==> src/rtl/ps2_pkg.sv <==
// rtl/ps2_pkg.sv - shared FSM encoding and PS/2 frame constants
package ps2_pkg;

  typedef enum logic [1:0] {
    ST_IDLE   = 2'd0,
    ST_DATA   = 2'd1,
    ST_PARITY = 2'd2,
    ST_STOP   = 2'd3
  } ps2_state_t;

  localparam logic       PS2_START_BIT    = 1'b0;
  localparam logic       PS2_STOP_BIT     = 1'b1;
  localparam int         PS2_DATA_BITS    = 8;
  localparam logic [7:0] PS2_PREFIX_EXT   = 8'hE0;
  localparam logic [7:0] PS2_PREFIX_BREAK = 8'hF0;

endpackage

==> src/rtl/ps2_input_filter.sv <==
// rtl/ps2_input_filter.sv - pin synchronisers, PS2_clk glitch filter and falling-edge bit strobe
module ps2_input_filter #(
  parameter int FILTER_LEN = 4
) (
  input  logic clk,
  input  logic rst_n,
  input  logic ps2_clk,
  input  logic ps2_data,
  output logic bit_strobe,
  output logic data_sync
);

  localparam int FCW = (FILTER_LEN > 2) ? $clog2(FILTER_LEN) : 1;

  logic [1:0]     clk_s;
  logic [1:0]     data_s;
  logic           filt;
  logic [FCW-1:0] fcnt;
  logic           flip;

  // filt only follows the synchronised clock after FILTER_LEN consecutive disagreeing samples
  assign flip      = (clk_s[1] != filt) && (fcnt == FCW'(FILTER_LEN - 1));
  assign data_sync = data_s[1];

  always_ff @(posedge clk or negedge rst_n) begin
    if (!rst_n) begin
      clk_s      <= 2'b11;
      data_s     <= 2'b11;
      filt       <= 1'b1;
      fcnt       <= '0;
      bit_strobe <= 1'b0;
    end else begin
      clk_s      <= {clk_s[0], ps2_clk};
      data_s     <= {data_s[0], ps2_data};
      bit_strobe <= flip && filt;
      if (clk_s[1] == filt) begin
        fcnt <= '0;
      end else if (flip) begin
        filt <= clk_s[1];
        fcnt <= '0;
      end else begin
        fcnt <= fcnt + 1'b1;
      end
    end
  end

endmodule

==> src/rtl/ps2_rx_frame.sv <==
// rtl/ps2_rx_frame.sv - PS/2 frame receiver; PS2_RX_PREFIX_MERGE_EN folds E0/F0 prefixes into flags
module ps2_rx_frame
  import ps2_pkg::*;
#(
  parameter int FILTER_LEN     = 4,
  parameter int TIMEOUT_CYCLES = 50000
) (
  input  logic       system_clk,
  input  logic       reset,
  input  logic       PS2_clk,
  input  logic       PS2_data,
  output logic [7:0] scancode,
  output logic       scancode_valid,
  output logic       extended_flag,
  output logic       break_flag,
  output logic       frame_error,
  output logic       busy
);

  localparam int TW = $clog2(TIMEOUT_CYCLES);

  ps2_state_t    state, state_n;
  logic [7:0]    shift, shift_n;
  logic [2:0]    bit_cnt, cnt_n;
  logic          parity_ok, par_n;
  logic [TW-1:0] timeout_cnt;
  logic          bit_strobe, data_sync;
  logic          timeout_hit, frame_ok, frame_bad;
`ifdef PS2_RX_PREFIX_MERGE_EN
  logic          pend_ext, pend_brk;
`endif

  ps2_input_filter #(.FILTER_LEN(FILTER_LEN)) u_filter (
    .clk        (system_clk),
    .rst_n      (reset),
    .ps2_clk    (PS2_clk),
    .ps2_data   (PS2_data),
    .bit_strobe (bit_strobe),
    .data_sync  (data_sync)
  );

  assign busy = (state != ST_IDLE);

  // fires as the counter would reach TIMEOUT_CYCLES-1, so the error pulse coincides with that count
  assign timeout_hit = busy && !bit_strobe && (timeout_cnt == TW'(TIMEOUT_CYCLES - 2));

  always_comb begin
    state_n   = state;
    shift_n   = shift;
    cnt_n     = bit_cnt;
    par_n     = parity_ok;
    frame_ok  = 1'b0;
    frame_bad = 1'b0;
    if (bit_strobe) begin
      case (state)
        ST_IDLE: begin
          if (data_sync == PS2_START_BIT) begin
            state_n = ST_DATA;
            cnt_n   = '0;
          end
        end
        ST_DATA: begin
          shift_n = {data_sync, shift[7:1]};
          cnt_n   = bit_cnt + 1'b1;
          if (bit_cnt == 3'(PS2_DATA_BITS - 1)) state_n = ST_PARITY;
        end
        ST_PARITY: begin
          par_n   = ^{shift, data_sync};
          state_n = ST_STOP;
        end
        default: begin
          if (data_sync == PS2_STOP_BIT && parity_ok) frame_ok = 1'b1;
          else                                        frame_bad = 1'b1;
          state_n = ST_IDLE;
        end
      endcase
    end else if (timeout_hit) begin
      state_n   = ST_IDLE;
      frame_bad = 1'b1;
    end
  end

  always_ff @(posedge system_clk or negedge reset) begin
    if (!reset) begin
      state          <= ST_IDLE;
      shift          <= '0;
      bit_cnt        <= '0;
      parity_ok      <= 1'b0;
      timeout_cnt    <= '0;
      scancode       <= 8'h00;
      scancode_valid <= 1'b0;
      extended_flag  <= 1'b0;
      break_flag     <= 1'b0;
      frame_error    <= 1'b0;
`ifdef PS2_RX_PREFIX_MERGE_EN
      pend_ext       <= 1'b0;
      pend_brk       <= 1'b0;
`endif
    end else begin
      state          <= state_n;
      shift          <= shift_n;
      bit_cnt        <= cnt_n;
      parity_ok      <= par_n;
      timeout_cnt    <= (!busy || bit_strobe || timeout_hit) ? '0 : timeout_cnt + 1'b1;
      frame_error    <= frame_bad;
      scancode_valid <= 1'b0;
      extended_flag  <= 1'b0;
      break_flag     <= 1'b0;
`ifdef PS2_RX_PREFIX_MERGE_EN
      if (frame_bad) begin
        pend_ext <= 1'b0;
        pend_brk <= 1'b0;
      end else if (frame_ok) begin
        if (shift == PS2_PREFIX_EXT) begin
          pend_ext <= 1'b1;
        end else if (shift == PS2_PREFIX_BREAK) begin
          pend_brk <= 1'b1;
        end else begin
          scancode       <= shift;
          scancode_valid <= 1'b1;
          extended_flag  <= pend_ext;
          break_flag     <= pend_brk;
          pend_ext       <= 1'b0;
          pend_brk       <= 1'b0;
        end
      end
`else
      if (frame_ok) begin
        scancode       <= shift;
        scancode_valid <= 1'b1;
      end
`endif
    end
  end

endmodule

==> config.mk <==
export PLATFORM = ihp-sg13g2
export DESIGN_NAME = ps2_rx_frame
export DESIGN_NICKNAME = d
export VERILOG_FILES = /design/src/rtl/ps2_pkg.sv /design/src/rtl/ps2_input_filter.sv /design/src/rtl/ps2_rx_frame.sv
export SDC_FILE = /design/constraint.sdc
export NUM_CORES = 1
export LEC_CHECK = 0
export ABC_AREA = 0
export BUFFER_PORTS_ARGS = -buffer_cell sg13g2_buf_4
export CORE_ASPECT_RATIO = 0.75
export CORE_MARGIN = 20
export CORE_UTILIZATION = 64
export CTS_BUF_LIST = sg13g2_buf_4 sg13g2_buf_8
export CTS_CLUSTER_SIZE = 6
export DETAILED_ROUTE_END_ITERATION = 8
export PLACE_DENSITY = 0.94
export SLEW_MARGIN = 20
export SYNTH_ARGS = -nofsm -noshare
export SYNTH_HDL_FRONTEND = slang
export SYNTH_HIERARCHICAL = 1
export SYNTH_SLANG_ARGS = --single-unit
==> constraint.sdc <==
create_clock -name system_clk -period 1.95 [get_ports system_clk]
set_input_delay 0.2925 -clock system_clk [delete_from_list [all_inputs] [get_ports system_clk]]
set_output_delay 0.2925 -clock system_clk [all_outputs]
set_load 0.01 [all_outputs]
==> ihp-sg13g2_excerpts/config.mk <==
# From ihp-sg13g2/config.mk (excerpt)
# A value set with ?= is a default, which the design's own settings replace.
export DONT_USE_CELLS += \
sg13g2_lgcp_1 \
sg13g2_sighold \
sg13g2_slgcp_1 \
sg13g2_dfrbp_2
export IO_PLACER_V ?= Metal2
export IO_PLACER_H ?= Metal3
export CORE_MARGIN ?= 17.5
export PLACE_DENSITY ?= 0.65
export MIN_ROUTING_LAYER    ?= Metal2
export MAX_ROUTING_LAYER    ?= Metal5
==> ihp-sg13g2_excerpts/tech.lef <==
# From ihp-sg13g2/lef/sg13g2_tech.lef (excerpt)
LAYER Metal1
  TYPE ROUTING ;
  DIRECTION HORIZONTAL ;
  PITCH 0.42 ;
  WIDTH 0.16 ;
END Metal1
LAYER Metal2
  TYPE ROUTING ;
  DIRECTION VERTICAL ;
  PITCH 0.48 ;
  WIDTH 0.20 ;
END Metal2
LAYER Metal3
  TYPE ROUTING ;
  DIRECTION HORIZONTAL ;
  PITCH 0.42 ;
  WIDTH 0.20 ;
END Metal3
LAYER Metal4
  TYPE ROUTING ;
  DIRECTION VERTICAL ;
  PITCH 0.48 ;
  WIDTH 0.20 ;
END Metal4
LAYER Metal5
  TYPE ROUTING ;
  DIRECTION HORIZONTAL ;
  PITCH 0.42 ;
  WIDTH 0.20 ;
END Metal5
# From ihp-sg13g2/lef/sg13g2_stdcell.lef (excerpt)
SITE CoreSite
  CLASS CORE ;
  SIZE 0.48 BY 3.78 ;
END CoreSite
==> ihp-sg13g2_excerpts/setRC.tcl <==
# From ihp-sg13g2/setRC.tcl (excerpt)
# kohm/um and pF/um, for estimates until the routed wires are extracted.
set_layer_rc -layer Metal2 -resistance 2.53519E-03 -capacitance 1.69121E-04
set_layer_rc -layer Metal3 -resistance 1.54329E-03 -capacitance 1.82832E-04
set_layer_rc -layer Metal4 -resistance 6.31424E-04 -capacitance 1.66454E-04
set_layer_rc -layer Metal5 -resistance 6.84051E-04 -capacitance 8.57431E-05
set_wire_rc -signal -resistance 2.07259E-03 -capacitance 1.73072E-04
set_wire_rc -clock -resistance 2.48603E-03 -capacitance 1.44812E-04
==> ihp-sg13g2_excerpts/cells.lib <==
/* Excerpt of the cell library that the flow read, with its values unchanged. It holds, for a
   selection of cell families, the type with the most total area after synthesis (run 1). Some cells
   of the worst setup path after layout (run 1) are included. Delay tables are given for some arcs
   of that path, cut to the rows and columns near its slews and loads. The other tables are samples,
   cut to their first index points. Other cells, attributes and tables are omitted. */
/* ihp-sg13g2/lib/sg13g2_stdcell_typ_1p20V_25C.lib */
library (sg13g2_stdcell_typ_1p20V_25C) {
  delay_model : table_lookup;
  capacitive_load_unit (1,pf);
  leakage_power_unit : "1pW";
  time_unit : "1ns";
  voltage_unit : "1V";
  nom_temperature : 25;
  nom_voltage : 1.2;
  operating_conditions (sg13g2_stdcell_typ_1p20V_25C) {
    process : 1;
    temperature : 25;
    voltage : 1.2;
  }
  lu_table_template (TIMING_DELAY_7x7ds1) {
    variable_1 : input_net_transition;
    variable_2 : total_output_net_capacitance;
  }
  power_lut_template (passive_POWER_7x1ds1) {
    variable_1 : input_transition_time;
  }
  cell (sg13g2_buf_1) {
    area : 7.2576;
    pin (X) {
      direction : "output";
      function : "A";
      timing () {
        related_pin : "A";
        timing_sense : positive_unate;
        timing_type : combinational;
        cell_rise (TIMING_DELAY_7x7ds1) {
          index_1 ("0.0186, 0.0966, 0.174, 0.3294");
          index_2 ("0.0234, 0.039, 0.0648");
          values ( \
            "0.115315, 0.158891, 0.230819", \
            "0.149228, 0.192875, 0.26469", \
            "0.170779, 0.214343, 0.286279", \
            "0.202704, 0.246186, 0.317797" \
          );
        }
      }
    }
    pin (A) {
      direction : "input";
      capacitance : 0.00226339;
    }
  }
  cell (sg13g2_dfrbpq_1) {
    area : 48.9888;
    cell_leakage_power : 510.516;
    pin (Q) {
      direction : "output";
      function : "IQ";
      timing () {
        related_pin : "CLK";
        timing_sense : non_unate;
        timing_type : rising_edge;
        cell_rise (TIMING_DELAY_7x7ds1) {
          index_1 ("0.0186, 0.0966");
          index_2 ("0.0234, 0.039");
          values ( \
            "0.221556, 0.264872", \
            "0.259702, 0.303134" \
          );
        }
      }
    }
    pin (CLK) {
      direction : "input";
      capacitance : 0.00276968;
      internal_power () {
        rise_power (passive_POWER_7x1ds1) {
          index_1 ("0.0186, 0.0966, 0.174");
          values ( \
            "0.0110468, 0.0106605, 0.0106869" \
          );
        }
      }
    }
    pin (D) {
      direction : "input";
      capacitance : 0.00141962;
    }
    pin (RESET_B) {
      direction : "input";
      capacitance : 0.00508666;
    }
    ff (IQ,IQN) {
      clear : "RESET_B'";
      clocked_on : "CLK";
      next_state : "D";
    }
  }
  cell (sg13g2_mux2_1) {
    area : 18.144;
    cell_leakage_power : 246.339;
    pin (X) {
      direction : "output";
      function : "(!S*A0)+(S*A1)";
    }
    pin (A0) {
      direction : "input";
      capacitance : 0.00278055;
    }
    pin (A1) {
      direction : "input";
      capacitance : 0.00288461;
    }
    pin (S) {
      direction : "input";
      capacitance : 0.00505031;
    }
  }
  cell (sg13g2_nand3_1) {
    area : 9.072;
    pin (Y) {
      direction : "output";
      function : "!(A*B*C)";
      timing () {
        related_pin : "A";
        timing_sense : negative_unate;
        timing_type : combinational;
        cell_fall (TIMING_DELAY_7x7ds1) {
          index_1 ("0.0186, 0.0966, 0.174");
          index_2 ("0.001, 0.0234");
          values ( \
            "0.0439296, 0.180243", \
            "0.0694206, 0.217081", \
            "0.0856332, 0.252329" \
          );
        }
      }
    }
    pin (A) {
      direction : "input";
      capacitance : 0.00287977;
    }
    pin (B) {
      direction : "input";
      capacitance : 0.00300949;
    }
    pin (C) {
      direction : "input";
      capacitance : 0.00297917;
    }
  }
  cell (sg13g2_nand4_1) {
    area : 10.8864;
    pin (Y) {
      direction : "output";
      function : "!(A*B*C*D)";
      timing () {
        related_pin : "D";
        timing_sense : negative_unate;
        timing_type : combinational;
        cell_fall (TIMING_DELAY_7x7ds1) {
          index_1 ("0.0966, 0.174, 0.3294");
          index_2 ("0.001, 0.0234, 0.039");
          values ( \
            "0.108794, 0.289985, 0.412895", \
            "0.1265, 0.313436, 0.436884", \
            "0.15249, 0.354015, 0.480567" \
          );
        }
      }
    }
    pin (A) {
      direction : "input";
      capacitance : 0.00287103;
    }
    pin (B) {
      direction : "input";
      capacitance : 0.00301034;
    }
    pin (C) {
      direction : "input";
      capacitance : 0.00302907;
    }
    pin (D) {
      direction : "input";
      capacitance : 0.00299934;
    }
  }
  cell (sg13g2_nor2_1) {
    area : 7.2576;
    pin (Y) {
      direction : "output";
      function : "!(A+B)";
      timing () {
        related_pin : "A";
        timing_sense : negative_unate;
        timing_type : combinational;
        cell_fall (TIMING_DELAY_7x7ds1) {
          index_1 ("0.0186, 0.0966, 0.174");
          index_2 ("0.001, 0.0234, 0.039");
          values ( \
            "0.025147, 0.0766595, 0.111257", \
            "0.0514367, 0.123247, 0.160424", \
            "0.0665129, 0.158645, 0.202051" \
          );
        }
      }
    }
    pin (A) {
      direction : "input";
      capacitance : 0.00304068;
    }
    pin (B) {
      direction : "input";
      capacitance : 0.00291906;
    }
  }
  cell (sg13g2_nor4_2) {
    area : 21.7728;
    pin (Y) {
      direction : "output";
      function : "!(A+B+C+D)";
      timing () {
        related_pin : "C";
        timing_sense : negative_unate;
        timing_type : combinational;
        cell_rise (TIMING_DELAY_7x7ds1) {
          index_1 ("0.0966, 0.174");
          index_2 ("0.001, 0.0468");
          values ( \
            "0.115165, 0.392629", \
            "0.13108, 0.416917" \
          );
        }
      }
    }
    pin (A) {
      direction : "input";
      capacitance : 0.00575888;
    }
    pin (B) {
      direction : "input";
      capacitance : 0.00571716;
    }
    pin (C) {
      direction : "input";
      capacitance : 0.00567206;
    }
    pin (D) {
      direction : "input";
      capacitance : 0.00553397;
    }
  }
  cell (sg13g2_xnor2_1) {
    area : 14.5152;
    cell_leakage_power : 194.767;
    pin (Y) {
      direction : "output";
      function : "!(A^B)";
    }
    pin (A) {
      direction : "input";
      capacitance : 0.00562179;
    }
    pin (B) {
      direction : "input";
      capacitance : 0.00508831;
    }
  }
}
# Word-level counts from Yosys, hierarchy flattened

Index checks and enable logic that the tools add are counted.

$add $sub $neg: 3
Eq/ne operators: 10
Multiplexer cells: 18
Bitwise logic cells: 1
Reduce and logical (&&, ||, !) cells: 20

Operator list:

| operator                                                         | count |
|---|---|
| 16-bit by 1-bit adder with 16-bit output (second input constant) | 1 |
| 16-bit == test (second input constant)                           | 1 |
| 16-bit two-way mux                                               | 1 |
| 2-bit two-way mux                                                | 6 |
| 9-bit parity                                                     | 1 |
| 1-bit two-way mux                                                | 8 |
| 3-bit != test (second input constant)                            | 2 |
| 2-bit case mux with 3 select lines                               | 1 |
| 3-bit case mux with 2 select lines                               | 1 |
| 2-bit AND reduction                                              | 3 |
| 3-bit AND reduction                                              | 2 |
| 2-bit nonzero test                                               | 3 |
| 1-bit logical AND                                                | 5 |
| 2-bit == test (second input constant)                            | 2 |
| 3-bit by 1-bit adder with 3-bit output (second input constant)   | 1 |
| 3-bit == test (second input constant)                            | 1 |
| 3-bit two-way mux                                                | 1 |
| 3-bit OR reduction                                               | 1 |
| 2-bit by 1-bit adder with 2-bit output (second input constant)   | 1 |
| 2-bit by 1-bit == test with 1-bit output (second input constant) | 1 |
| 1-bit logical NOT                                                | 2 |
| 2-bit logical NOT                                                | 1 |
| 1-bit logical OR                                                 | 2 |
| 2-bit != test (second input constant)                            | 1 |
| other kinds (3)                                                  | 3 |

Register bits after elaboration: 48
Input port bits: 4
Output and inout bits: 13

# Logic depth before layout (Yosys ltp)

Gate-level depths: netlist (run 1).

Word-level depth: 5
Mapped depth: 7
Gate-level depth less buffers: 6

# By module

Netlist (run 1), hierarchy kept.

Modules (own cells, without submodules):

| module           | instances | cells each | area each (µm²) | sequential area each (µm²) |
|---|---|---|---|---|
| ps2_rx_frame     | 1         | 171        | 3411.0          | 1959.6 |
| ps2_input_filter | 1         | 19         | 495.3           | 391.9 |

# Least setup slack after synthesis (run 1)

OpenSTA, ideal clock, no wires.

Path type: reg-to-reg
From: register timeout_cnt[0]
To: register timeout_cnt[12]
Setup time: 121 ps
Arrival: 940 ps
Slack: 888 ps
Cell stages (with the launch flop): 6
Buffers on the path: 0
Period minus slack after synthesis: 1062 ps
Cells stage by stage: dfrbpq_1 -> and4_2 -> and4_2 -> nand4_1 -> xor2_1 -> nor2_1

Word-level cells in the longest chain between the ends: 4
Elaborated cells between the ends (all ways): 5

RTL lines:

| what                                                                                             | RTL line            | RTL |
|---|---|---|
| start, declared                                                                                  | ps2_rx_frame.sv:26  | `logic [TW-1:0] timeout_cnt;` |
| start signal, assigned                                                                           | ps2_rx_frame.sv:104 | `timeout_cnt <= (!busy \|\| bit_strobe \|\| timeout_hit) ? '0 : timeout_cnt + 1'b1;` |
| parallel branches: the longest is 3 deep, another holds 16-bit by 1-bit adder with 16-bit output | n/a                 |  |
| 16-bit two-way mux *                                                                             | ps2_rx_frame.sv:104 |  |

Every way passes the cells marked *.
A chain may end at the register's enable or synchronous reset.

# Worst setup path in the final report (run 1)

From: register timeout_cnt[8]
To: register timeout_cnt[9]

The elaborated chain is that of the path after synthesis.

# The excerpt's cells in the synthesized netlist (run 1)

Cells by type:

| cell type                     | count | area of all instances (µm²) |
|---|---|---|
| dfrbpq_1                      | 48    | 2351.5 |
| mux2_1                        | 17    | 308.4 |
| xnor2_1                       | 16    | 232.2 |
| nor2_1                        | 19    | 137.9 |
| nand3_1                       | 7     | 63.5 |
| nand4_1                       | 5     | 54.4 |
| nor4_2                        | 2     | 43.5 |
| buf_1                         | 5     | 36.3 |
| types not in the excerpt (19) | 71    | 678.5 |
| all cells                     | 190   | 3906.3 |

# Slew, load and delay along the final worst setup path (run 1)

Extracted parasitics: loads include the wires, and delays are computed at the effective capacitance, not at the whole load.

Path type: reg-to-reg
Launch clock arrival: 0.2248 ns

Arcs:

| cell type | arc      | edge in and out | wire delay to the input (ns) | input transition (ns) | fanout | output load (pF) | cell delay (ns) |
|---|---|---|---|---|---|---|---|
| dfrbpq_1  | CLK to Q | rise to rise    | 0.0000                       | 0.0414                | 5      | 0.0262           | 0.2401 |
| nand4_1   | D to Y   | rise to fall    | 0.0005                       | 0.1120                | 1      | 0.0074           | 0.1648 |
| nor4_2    | C to Y   | fall to rise    | 0.0001                       | 0.1210                | 2      | 0.0098           | 0.1737 |
| nand3_1   | A to Y   | rise to fall    | 0.0001                       | 0.1468                | 3      | 0.0129           | 0.1651 |
| nand3b_1  | C to Y   | fall to rise    | 0.0001                       | 0.1442                | 4      | 0.0194           | 0.1457 |
| buf_1     | A to X   | rise to rise    | 0.0003                       | 0.1161                | 8      | 0.0372           | 0.1933 |
| nor2_1    | A to Y   | rise to fall    | 0.0002                       | 0.1573                | 1      | 0.0031           | 0.0714 |

Arrival: 1.3803 ns
Required time: 2.0585 ns
Slack: 0.6782 ns

==> implementation parameters, run 1 <==
Parameter                              Value

Timing
  Max-fanout violation count ... 0
  Achievable frequency ... 786 MHz
  Clock skew ... between 3 and 4 ps
  Period minus WS final ... about 1300 ps
  Hold violation total from the final report ... 0
  Worst slew pin tran ... 269 ps
  Slew margin rel. ... 0.893
  Setup TNS Final ... 0 ps
  RSZ-0062 raised after global routing ... no
  Final-report setup violation count ... 0
  Number of pins exceeding their max-slew limit in the final report ... 0
  Final Cycle Share ... 0.652

Finish
  Commonest non-fill, non-tap cell in the layout ... sg13g2_dfrbpq_1
  Area Overhead vs Synth ... 9.20%
  Net count, final ... 225
  Antenna diode count ... 0
  Commonest cells after routing, fill and taps aside ... 48 x sg13g2_dfrbpq_1, 23 x sg13g2_buf_4, 19 x sg13g2_nor2_1, 17 x sg13g2_mux2_1, 16 x sg13g2_xnor2_1
  Fraction of final layout cells sized beyond drive strength 1 ... 0.128
  Post-Layout Cell Count ... between 200 and 250

Pwr
  Proportion of power drawn by the clock network ... 0.171
  Combinational power share ... 0.110
  Psw ... approximately 0.38 mW
  Internal ... roughly 1.7 mW
  Leakage power summed over all cells ... ~120 nW
  Pwr dens ... slightly below 500 mW/mm^2
  Relative contribution of sequential cells to total power ... 0.719
  Peak supply drop ... about 3.3 mV
  Fraction of power spent switching nets ... 0.183

Worst setup path
  Kind of critical path ... flip-flop to flip-flop
  R2R setup slack ... just under 700 ps
  Worst setup path start ... timeout_cnt[8]$_DFF_PN0_
  Capture point of the worst path ... timeout_cnt[9]$_DFF_PN0_
  Highest-delay cell along the critical path ... sg13g2_dfrbpq_1
  Reg-to-reg critical path startpoint ... timeout_cnt[8]$_DFF_PN0_
  Worst-path fanout max ... 8
  Largest delay contributor family on the critical path ... simple AND/OR/NAND/NOR gates
  Cells traversed along the worst timing path ... nand4_1 > nor4_2 > nand3_1 > nand3b_1 > buf_1 > nor2_1
  Cell count along the critical path ... 6
  Critical path launch point type ... flip-flop
  Number of cells on the worst reg-to-reg path ... 6
  Signal arrival time at the worst endpoint ... 1380 ps
  Nature of the critical path endpoint ... flip-flop
  Required @ worst endpoint ... about 2100 ps
  Buffer and inverter count on the worst path ... 1
  Capturing point of the worst reg2reg path ... timeout_cnt[9]$_DFF_PN0_
  Largest stage delay, worst path ... 240 ps

Place
  Weighted congestion reported at the end of routability-driven placement ... slightly below 0.5
  Detailed placement HPWL ... about 4.5 mm
  Port Buffer Count ... 14
  Cells after DPL ... between 200 and 250

Synth
  Yosys warning total ... 4
  Most used flip-flop cell after synthesis ... sg13g2_dfrbpq_1
  Yosys cell types ... 27
  Area share of the largest cell type after synthesis ... 0.602
  Sequential fraction of the synthesis area ... 0.602
  Synth area leaders ... sg13g2_dfrbpq_1 60%, sg13g2_mux2_1 7.9%, sg13g2_xnor2_1 5.9%
  Synthesis-stage register bit count ... 48
  Number of cells produced by synthesis ... 190
  Library cell with the largest summed area after synthesis ... sg13g2_dfrbpq_1
  Mean post-synth cell area ... slightly above 20 um^2
  Post-synth design cell area ... 0.00391 mm^2

Die
  Die Outline Area ... between 0.01 and 0.015 mm^2
  Initial core utilization ... 0.677
  Vertical extent of the die ... roughly 110 um
  Core Footprint ... 0.00577 mm^2
  Io pins ... 17
  Cell Rows ... 17
  N_taps ... 0
  Die extent in x ... between 100 and 150 um

Global route
  Overflow left after global routing ... 0
  Antenna violations before repair ... 0
  Global-route wire length before repair ... 9.59 mm
  Vias in the first global route ... around 1500
  GR Util All Layers ... 0.0629
  Pin count of the biggest net entering global routing ... 9

Job
  Max_cap viols ... 0

Routing
  Detailed Routing Iterations Pass 1 ... 4
  Vias per inst ... about 6.4
  Initial detailed-routing violation count ... just under 80
  Remaining DRCs ... 0
  Vias after detailed routing ... 1400
  Detail Route Antenna Nets ... 0
  Total detailed-routing wirelength ... 5.89 mm
  Average wire per cell in the routed design ... about 27 um

Status
  Outcome ... completed

Clock tree
  Resized cells post-CTS ... 0
  Clock buffers created by TritonCTS ... 9
  CTS Sinks ... 48
  Clock input transition at the sequential cells of the worst setup and hold paths ... approximately 40 ps
  Clock insertion delay at the later pin of the skew report ... approximately 230 ps
  Number of buffers added for setup after CTS ... 0
  Root Buffer ... sg13g2_buf_4
  Number of H-tree levels ... 3
  Max Root-Sink Buffers ... 2
  Post-CTS Hold Buffers ... 0
  Clock tree from TritonCTS ... done

Min path
  Worst hold path startpoint ... PS2_clk
  Min-Delay Path Class ... input pin to flip-flop
==> how the worst min path moves through the flow <==
stage	slack, ps	depth (start not counted)	endpoint
3_5_place_dp	200	0	u_filter/clk_s[1]$_DFF_PN1_
3_3_place_gp	190	0	u_filter/data_s[1]$_DFF_PN1_
2_1_floorplan	180	0	u_filter/clk_s[1]$_DFF_PN1_
6_report	190	2	u_filter/clk_s[0]$_DFF_PN1_
5_1_grt	160	2	u_filter/data_s[0]$_DFF_PN1_
4_1_cts	180	2	u_filter/clk_s[0]$_DFF_PN1_
==> flip-flops by register name, indices dropped and copies added (netlist names), 2 cells and up <==
register and cells:
timeout_cnt 16, scancode 8, shift 8, bit_cnt 3, state 2, u_filter/clk_s 2
u_filter/data_s 2, u_filter/fcnt 2
==> stage by stage <==
step                utilization  total power, mW  hold slack, ps  instance area [um^2]  worst slack, ps
floorplan                     -             1.69             184                  3910              888
global placement          0.717             1.73             187                  4140              766
detailed placement        0.717             1.76             195                  4140              690
CTS                       0.740             2.11             178                  4270              679
global route              0.740             2.18             164                  4270              535
finish                    0.740             2.10             185                  4270              678
==> logic make-up (layout without fill, tap and decap cells) <==
kind of cell	after synthesis	in the layout	share of synthesized area
flip-flops	48	48	0.602
AND/OR/NAND/NOR	67	67	0.157
buffers and inverters	19	47	0.0344
multiplexers	17	17	0.0790
AO/OA/AOI/OAI	13	13	0.0330
XOR/XNOR	25	25	0.0929
other	1	2	0.00186
==> power by group through the flow <==
stage,logic [mW],registers (mW),clock network (mW)
after floorplan,0.180,1.51,0
after global placement,0.210,1.52,0
after detailed placement,0.229,1.53,0
after CTS,0.231,1.51,0.370
after global routing,0.255,1.52,0.403
final,0.231,1.51,0.361
==> cells in the mapped netlist (2+ instances only) <==
library cell / instances
sg13g2_nor2b_1: 3
sg13g2_mux2_1: 17
sg13g2_xnor2_1: 16
sg13g2_nand3_1: 7
sg13g2_nand2b_1: 3
sg13g2_nor3_1: 3
sg13g2_nor4_2: 2
sg13g2_xor2_1: 9
sg13g2_inv_1: 12
sg13g2_nor2_1: 19
sg13g2_a21o_1: 2
sg13g2_nand2_1: 12
sg13g2_and2_1: 4
sg13g2_nor4_1: 2
sg13g2_dfrbpq_1: 48
sg13g2_and4_2: 2
sg13g2_o21ai_1: 9
sg13g2_a22oi_1: 2
sg13g2_or2_1: 2
sg13g2_nand4_1: 5
sg13g2_buf_1: 5
==> metal layers <==
metal | routed length [um] | share of wire | global-route usage | vias to the layer above
Metal3 | 2370 | 0.40 | 0.0905 | 29
Metal5 | 0 | 0 | 0 | -
Metal4 | 123 | 0.021 | 0 | 0
Metal2 | 3390 | 0.58 | 0.176 | 647
Metal1 | - | - | - | 724
==> final cells by class <==
type	instances	area, um^2
inverters	12	65.3
multi-input cells	122	1410
tie cells	2	14.5
repair buffers	26	290
clock buffers	9	131
flip-flops and latches	48	2350
fillers	235	1500
Power figures use the tool's default switching activity.
==> run 2, diff against run 1 <==
CORE_UTILIZATION = 60   (was 64)
PLACE_DENSITY = 0.89   (was 0.94)
clock period = 1.2 ns   (was 1.95 ns; I/O delays follow)
==> run 2 against run 1 <==
Compared with the run above:
- first-iteration DRC count fell by 22%
- die area increased by 4.4%
- design area up 2.8%
- combinational power is 76% higher
- sequential power is 63% higher
- critical endpoint is now timeout_cnt[10]$_DFF_PN0_
- hold slack got worse by 110 ps
- clock power is 64% higher
- utilization shrank 0.32 points
- worst setup slack lost 640 ps
- via count rose by 4.7%
- clock-buffer cell count unchanged
- wire length decreased by 2.3%
==> implementation parameters, run 2 (synthesis results as in run 1) <==
Parameter                              Value

Worst setup path
  Worst-path fanout max ... 6
  Kind of critical path ... flip-flop to flip-flop
  Required @ worst endpoint ... about 1300 ps
  Nature of the critical path endpoint ... flip-flop
  Worst setup path start ... timeout_cnt[9]$_DFF_PN0_
  Signal arrival time at the worst endpoint ... 1270 ps
  Critical path launch point type ... flip-flop
  Reg-to-reg critical path startpoint ... timeout_cnt[9]$_DFF_PN0_

Place
  Weighted congestion reported at the end of routability-driven placement ... between 0.4 and 0.5
  Detailed placement HPWL ... ~4.3 mm
  Port Buffer Count ... 14
  Cell area reported after detailed placement ... 0.00421 mm^2
  Cells after DPL ... roughly 220

Routing
  Detailed Routing Iterations Pass 1 ... 4
  Vias after detailed routing ... 1466
  Initial detailed-routing violation count ... 61
  Remaining DRCs ... 0
  Average wire per cell in the routed design ... 25.1 um
  Detail Route Antenna Nets ... 0
  Total detailed-routing wirelength ... between 5 and 6 mm
  Vias per inst ... between 6 and 7

Timing
  Achievable frequency ... approximately 860 MHz
  Worst slew pin tran ... approximately 240 ps
  Slew margin rel. ... 0.905
  Hold violation total from the final report ... 0
  Max-fanout violation count ... 0
  Clock skew ... 2.57 ps
  Number of pins exceeding their max-slew limit in the final report ... 0
  Final Cycle Share ... 0.968
  Final-report setup violation count ... 0
  Period minus WS final ... approximately 1200 ps

Finish
  Area Overhead vs Synth ... 12.2%
  Commonest non-fill, non-tap cell in the layout ... sg13g2_dfrbpq_1
  Fraction of final layout cells sized beyond drive strength 1 ... 0.148
  Net count, final ... 235
  Filler cells ... between 200 and 250
  Post-Layout Cell Count ... 229
  Number of flip-flops in the largest register ... 16
  Top register by number of flip-flops ... timeout_cnt
  Commonest cells after routing, fill and taps aside ... 48 x sg13g2_dfrbpq_1, 25 x sg13g2_buf_4, 19 x sg13g2_nor2_1, 17 x sg13g2_mux2_1, 17 x sg13g2_buf_1
  Antenna diode count ... 0
  Final standard cell area without fillers ... roughly 0.0044 mm^2
  Top flop regs ... timeout_cnt (16), scancode (8), shift (8)

Die
  Die Outline Area ... about 0.015 mm^2
  Cell Rows ... 17
  Die extent in x ... ~130 um
  N_taps ... 0
  Core Footprint ... 0.00595 mm^2
  Initial core utilization ... 0.656
  Vertical extent of the die ... around 110 um
  Io pins ... 17

Pwr
  Post-route total power ... approximately 3.5 mW
  Leakage power summed over all cells ... about 130 nW
  Pwr dens ... about 800 mW/mm^2
  Peak supply drop ... 7.20 mV

Min path
  Min-Delay Path Class ... input pin to flip-flop
  Worst hold path startpoint ... PS2_clk

Global route
  Overflow left after global routing ... 0
  Antenna violations before repair ... 0
  GR Util All Layers ... 0.0565
  Vias in the first global route ... between 1500 and 2000
  Global-route wire length before repair ... just over 9 mm
  Pin count of the biggest net entering global routing ... 9

Clock tree
  Clock tree from TritonCTS ... done
  Max Root-Sink Buffers ... 2
  Clock insertion delay at the later pin of the skew report ... 220 ps
  Clock buffers created by TritonCTS ... 9
  Root Buffer ... sg13g2_buf_4
  Clock input transition at the sequential cells of the worst setup and hold paths ... ~50 ps
  CTS Sinks ... 48
  Number of H-tree levels ... 3

Job
  Max_cap viols ... 0

Status
  Outcome ... completed
==> run 2: per-stage QoR <==
step / setup TNS [ps] / utilization / hold slack [ps] / setup WS (ps)
after floorplan: 0 / - / 184 / 138
after global placement: 0 / 0.707 / 184 / 94.5
after detailed placement: 0 / 0.707 / 186 / 59.0
after CTS: 0 / 0.729 / 64.6 / 36.1
after global routing: -818 / 0.736 / 53.1 / -63.7
final: 0 / 0.736 / 72.6 / 38.6
==> run 2: what timing repair did <==
| item | in CTS | in global routing |
|---|---|---|
| gates resized for setup | 0 | 3 |
| setup buffers | 0 | 3 |
| endpoints found under the setup margin | 0 | 14 |
| hold buffers | 0 | 0 |
==> run 2: final timing paths <==
check / endpoint / slack, ps / cells past startpoint
max: timeout_cnt[10]$_DFF_PN0_ / 40 / 6
min: u_filter/clk_s[0]$_DFF_PN1_ / 70 / 2
max reg2reg: timeout_cnt[10]$_DFF_PN0_ / 40 / 6
min reg2reg: u_filter/data_s[1]$_DFF_PN1_ / 200 / 0
max in group asynchronous: timeout_cnt[2]$_DFF_PN0_ / 730 / 2
min in group asynchronous: u_filter/data_s[0]$_DFF_PN1_ / 170 / 1
==> run 2: routing by layer <==
metal | wire [um] | track usage
Metal5 | 0 | 0
Metal4 | 257 | 0
Metal3 | 2500 | 0.0910
Metal2 | 3000 | 0.141
==> run 2: layout make-up <==
cell class	instances	area (um^2)	share of cell area
Tie cell	2	14.5	0.00331
Inverter	12	65.3	0.0149
Clock buffer	9	131	0.0298
Multi-Input combinational cell	122	1420	0.325
Timing Repair Buffer	36	397	0.0906
Sequential cell	48	2350	0.536
==> run 2: worst max-delay path, stage by stage (launching register included) <==
cell,delay (ps)
sg13g2_dfrbpq_1,230
sg13g2_nand4_1,150
sg13g2_nor4_2,180
sg13g2_nand3_1,170
sg13g2_nand3b_1,130
sg13g2_buf_2,140
sg13g2_nor2_1,50
==> run 2: report_power, final <==
part           internal (mW)  total (mW)  switching (mW)
registers               2.36        2.46           0.101
logic                  0.187       0.406           0.219
clock network          0.275       0.591           0.315
total                   2.82        3.45           0.635
==> run 3, diff against run 2 <==
PLACE_DENSITY = 0.84   (was 0.89)
==> run 3 against run 2 <==
Compared with the run above:
- wire length is 0.37% higher
- clock-buffer cell count stayed put
- largest cell class unchanged
- flip-flop and latch count stayed put
- die area stayed put
- fmax is 3.5% higher
- design area is 0.33% lower
- register-to-register slack better by 40 ps
- clock skew is 2.4 ps higher
- hold slack worse by 2.3 ps
- global-route usage is 0.26 points higher
- combinational power is 1% higher
- via count is 2.2% lower
==> implementation parameters, run 3 (synthesis results as in run 1) <==
Parameter                              Value

Clock tree
  Clock tree from TritonCTS ... done
  Clock insertion delay at the later pin of the skew report ... around 230 ps
  Clock buffers created by TritonCTS ... 9
  Root Buffer ... sg13g2_buf_4
  Number of H-tree levels ... 3
  Max Root-Sink Buffers ... 2
  CTS Sinks ... 48
  Clock input transition at the sequential cells of the worst setup and hold paths ... about 40 ps

Finish
  Commonest non-fill, non-tap cell in the layout ... sg13g2_dfrbpq_1
  Commonest cells after routing, fill and taps aside ... 47 x sg13g2_dfrbpq_1, 23 x sg13g2_buf_4, 19 x sg13g2_nor2_1, 17 x sg13g2_mux2_1
  Antenna diode count ... 0
  Net count, final ... approximately 240
  Top register by number of flip-flops ... timeout_cnt
  Final standard cell area without fillers ... 0.00437 mm^2
  Fraction of final layout cells sized beyond drive strength 1 ... 0.160
  Top flop regs ... timeout_cnt (16), scancode (8), shift (8)
  Number of flip-flops in the largest register ... 16
  Area Overhead vs Synth ... 11.8%
  Util after Layout ... 0.734

Timing
  Achievable frequency ... about 900 MHz
  Number of pins exceeding their max-slew limit in the final report ... 0
  Max-fanout violation count ... 0
  Period minus WS final ... ~1100 ps
  Final-report setup violation count ... 0
  Hold violation total from the final report ... 0
  Worst slew pin tran ... between 200 and 250 ps
  Clock skew ... around 5 ps
  Slew margin rel. ... 0.900
  Final Cycle Share ... 0.935
  Setup TNS Final ... 0 ps

Worst setup path
  Largest delay contributor family on the critical path ... simple AND/OR/NAND/NOR gates
  Cells traversed along the worst timing path ... and4_2 > and4_2 > nand4_1 > xor2_1 > nor2_1
  R2R setup slack ... between 70 and 80 ps
  Critical path launch point type ... flip-flop
  Required @ worst endpoint ... 1300 ps
  Largest stage delay, worst path ... 230 ps
  Signal arrival time at the worst endpoint ... around 1200 ps
  Highest-delay cell along the critical path ... sg13g2_dfrbpq_1
  Buffer and inverter count on the worst path ... 0
  Nature of the critical path endpoint ... flip-flop
  Kind of critical path ... flip-flop to flip-flop
  Worst-path fanout max ... 5
  CP dominant cell by count ... sg13g2_and4_2

Global route
  Antenna violations before repair ... 0
  Vias in the first global route ... around 1500
  Pin count of the biggest net entering global routing ... 9
  GR Util All Layers ... 0.0592
  Overflow left after global routing ... 0
  Global-route wire length before repair ... around 9.5 mm

Routing
  Metal3 Wirelength ... about 2.6 mm
  Total detailed-routing wirelength ... approximately 5.8 mm
  Detail Route Antenna Nets ... 0
  Remaining DRCs ... 0
  Vias per inst ... slightly above 6
  Vias after detailed routing ... about 1400
  Average wire per cell in the routed design ... around 25 um
  DRT Metal2 WL ... roughly 3 mm
  Detailed-routed wire length on Metal4 ... 177 um
  Detailed Routing Iterations Pass 1 ... 4
  Initial detailed-routing violation count ... 40

Pwr
  Leakage power summed over all cells ... about 120 nW
  Pwr dens ... 794 mW/mm^2
  Post-route total power ... around 3.5 mW
  Peak supply drop ... 4.19 mV

Place
  Port Buffer Count ... 14
  Cell area reported after detailed placement ... roughly 0.0042 mm^2
  Detailed placement HPWL ... between 4 and 5 mm
  Weighted congestion reported at the end of routability-driven placement ... ~0.49

Die
  Die Outline Area ... approximately 0.015 mm^2
  Io pins ... 17
  Core Footprint ... 0.00595 mm^2
  Cell Rows ... 17
  Initial core utilization ... 0.656
  N_taps ... 0
  Vertical extent of the die ... approximately 110 um
  Die extent in x ... between 100 and 150 um

Status
  Outcome ... completed

Min path
  Min-Delay Path Class ... input pin to flip-flop

Job
  Max_cap viols ... 0
[run 3: final cells by class]
cell class | count | area [um^2]
clock buffer | 9 | 131
fill | 258 | 1580
inverter | 12 | 65.3
multi-input combinational | 122 | 1410
sequential | 48 | 2350
tie | 2 | 14.5
timing repair buffer | 38 | 392
[run 3: path summary, 6_finish.rpt]
kind | start | endpoint | cells after the start
worst max-delay path | timeout_cnt[2]$_DFF_PN0_ | timeout_cnt[12]$_DFF_PN0_ | 5
worst min-delay path | PS2_clk | u_filter/clk_s[0]$_DFF_PN1_ | 2
worst max register to register | timeout_cnt[2]$_DFF_PN0_ | timeout_cnt[12]$_DFF_PN0_ | 5
worst min register to register | u_filter/clk_s[0]$_DFF_PN1_ | u_filter/clk_s[1]$_DFF_PN1_ | 0
max in group asynchronous | reset | timeout_cnt[5]$_DFF_PN0_ | 3
min in group asynchronous | reset | scancode[5]$_DFFE_PN0P_ | 1
[run 3: per-layer routing]
layer   GRT usage  share of wire  up-vias
Metal3     0.0924           0.45       28
Metal5          0              0        -
Metal1          -              -      754
Metal2      0.150           0.52      652
Metal4    0.00128          0.031        0
[run 3: timing repair]
action                     4_1_cts  5_1_grt
setup buffers                    0        3
hold endpoints to repair         0        0
hold buffers                     0        0
setup endpoints to repair        0       14
gates resized for setup          0        3
[run 3: metrics by stage]
stage,std cells,setup slack (ps),hold WS [ps]
final,231,77.6,70.4
after global routing,231,-5.09,43.3
after CTS,228,39.9,61.3
after detailed placement,219,58.6,192
after global placement,219,104,184
after floorplan,191,138,184
[run 3: power breakdown]
part           internal [mW]  switching [mW]
combinational          0.194           0.217
clock                  0.275           0.325
sequential              2.36          0.0982
total                   2.83           0.641
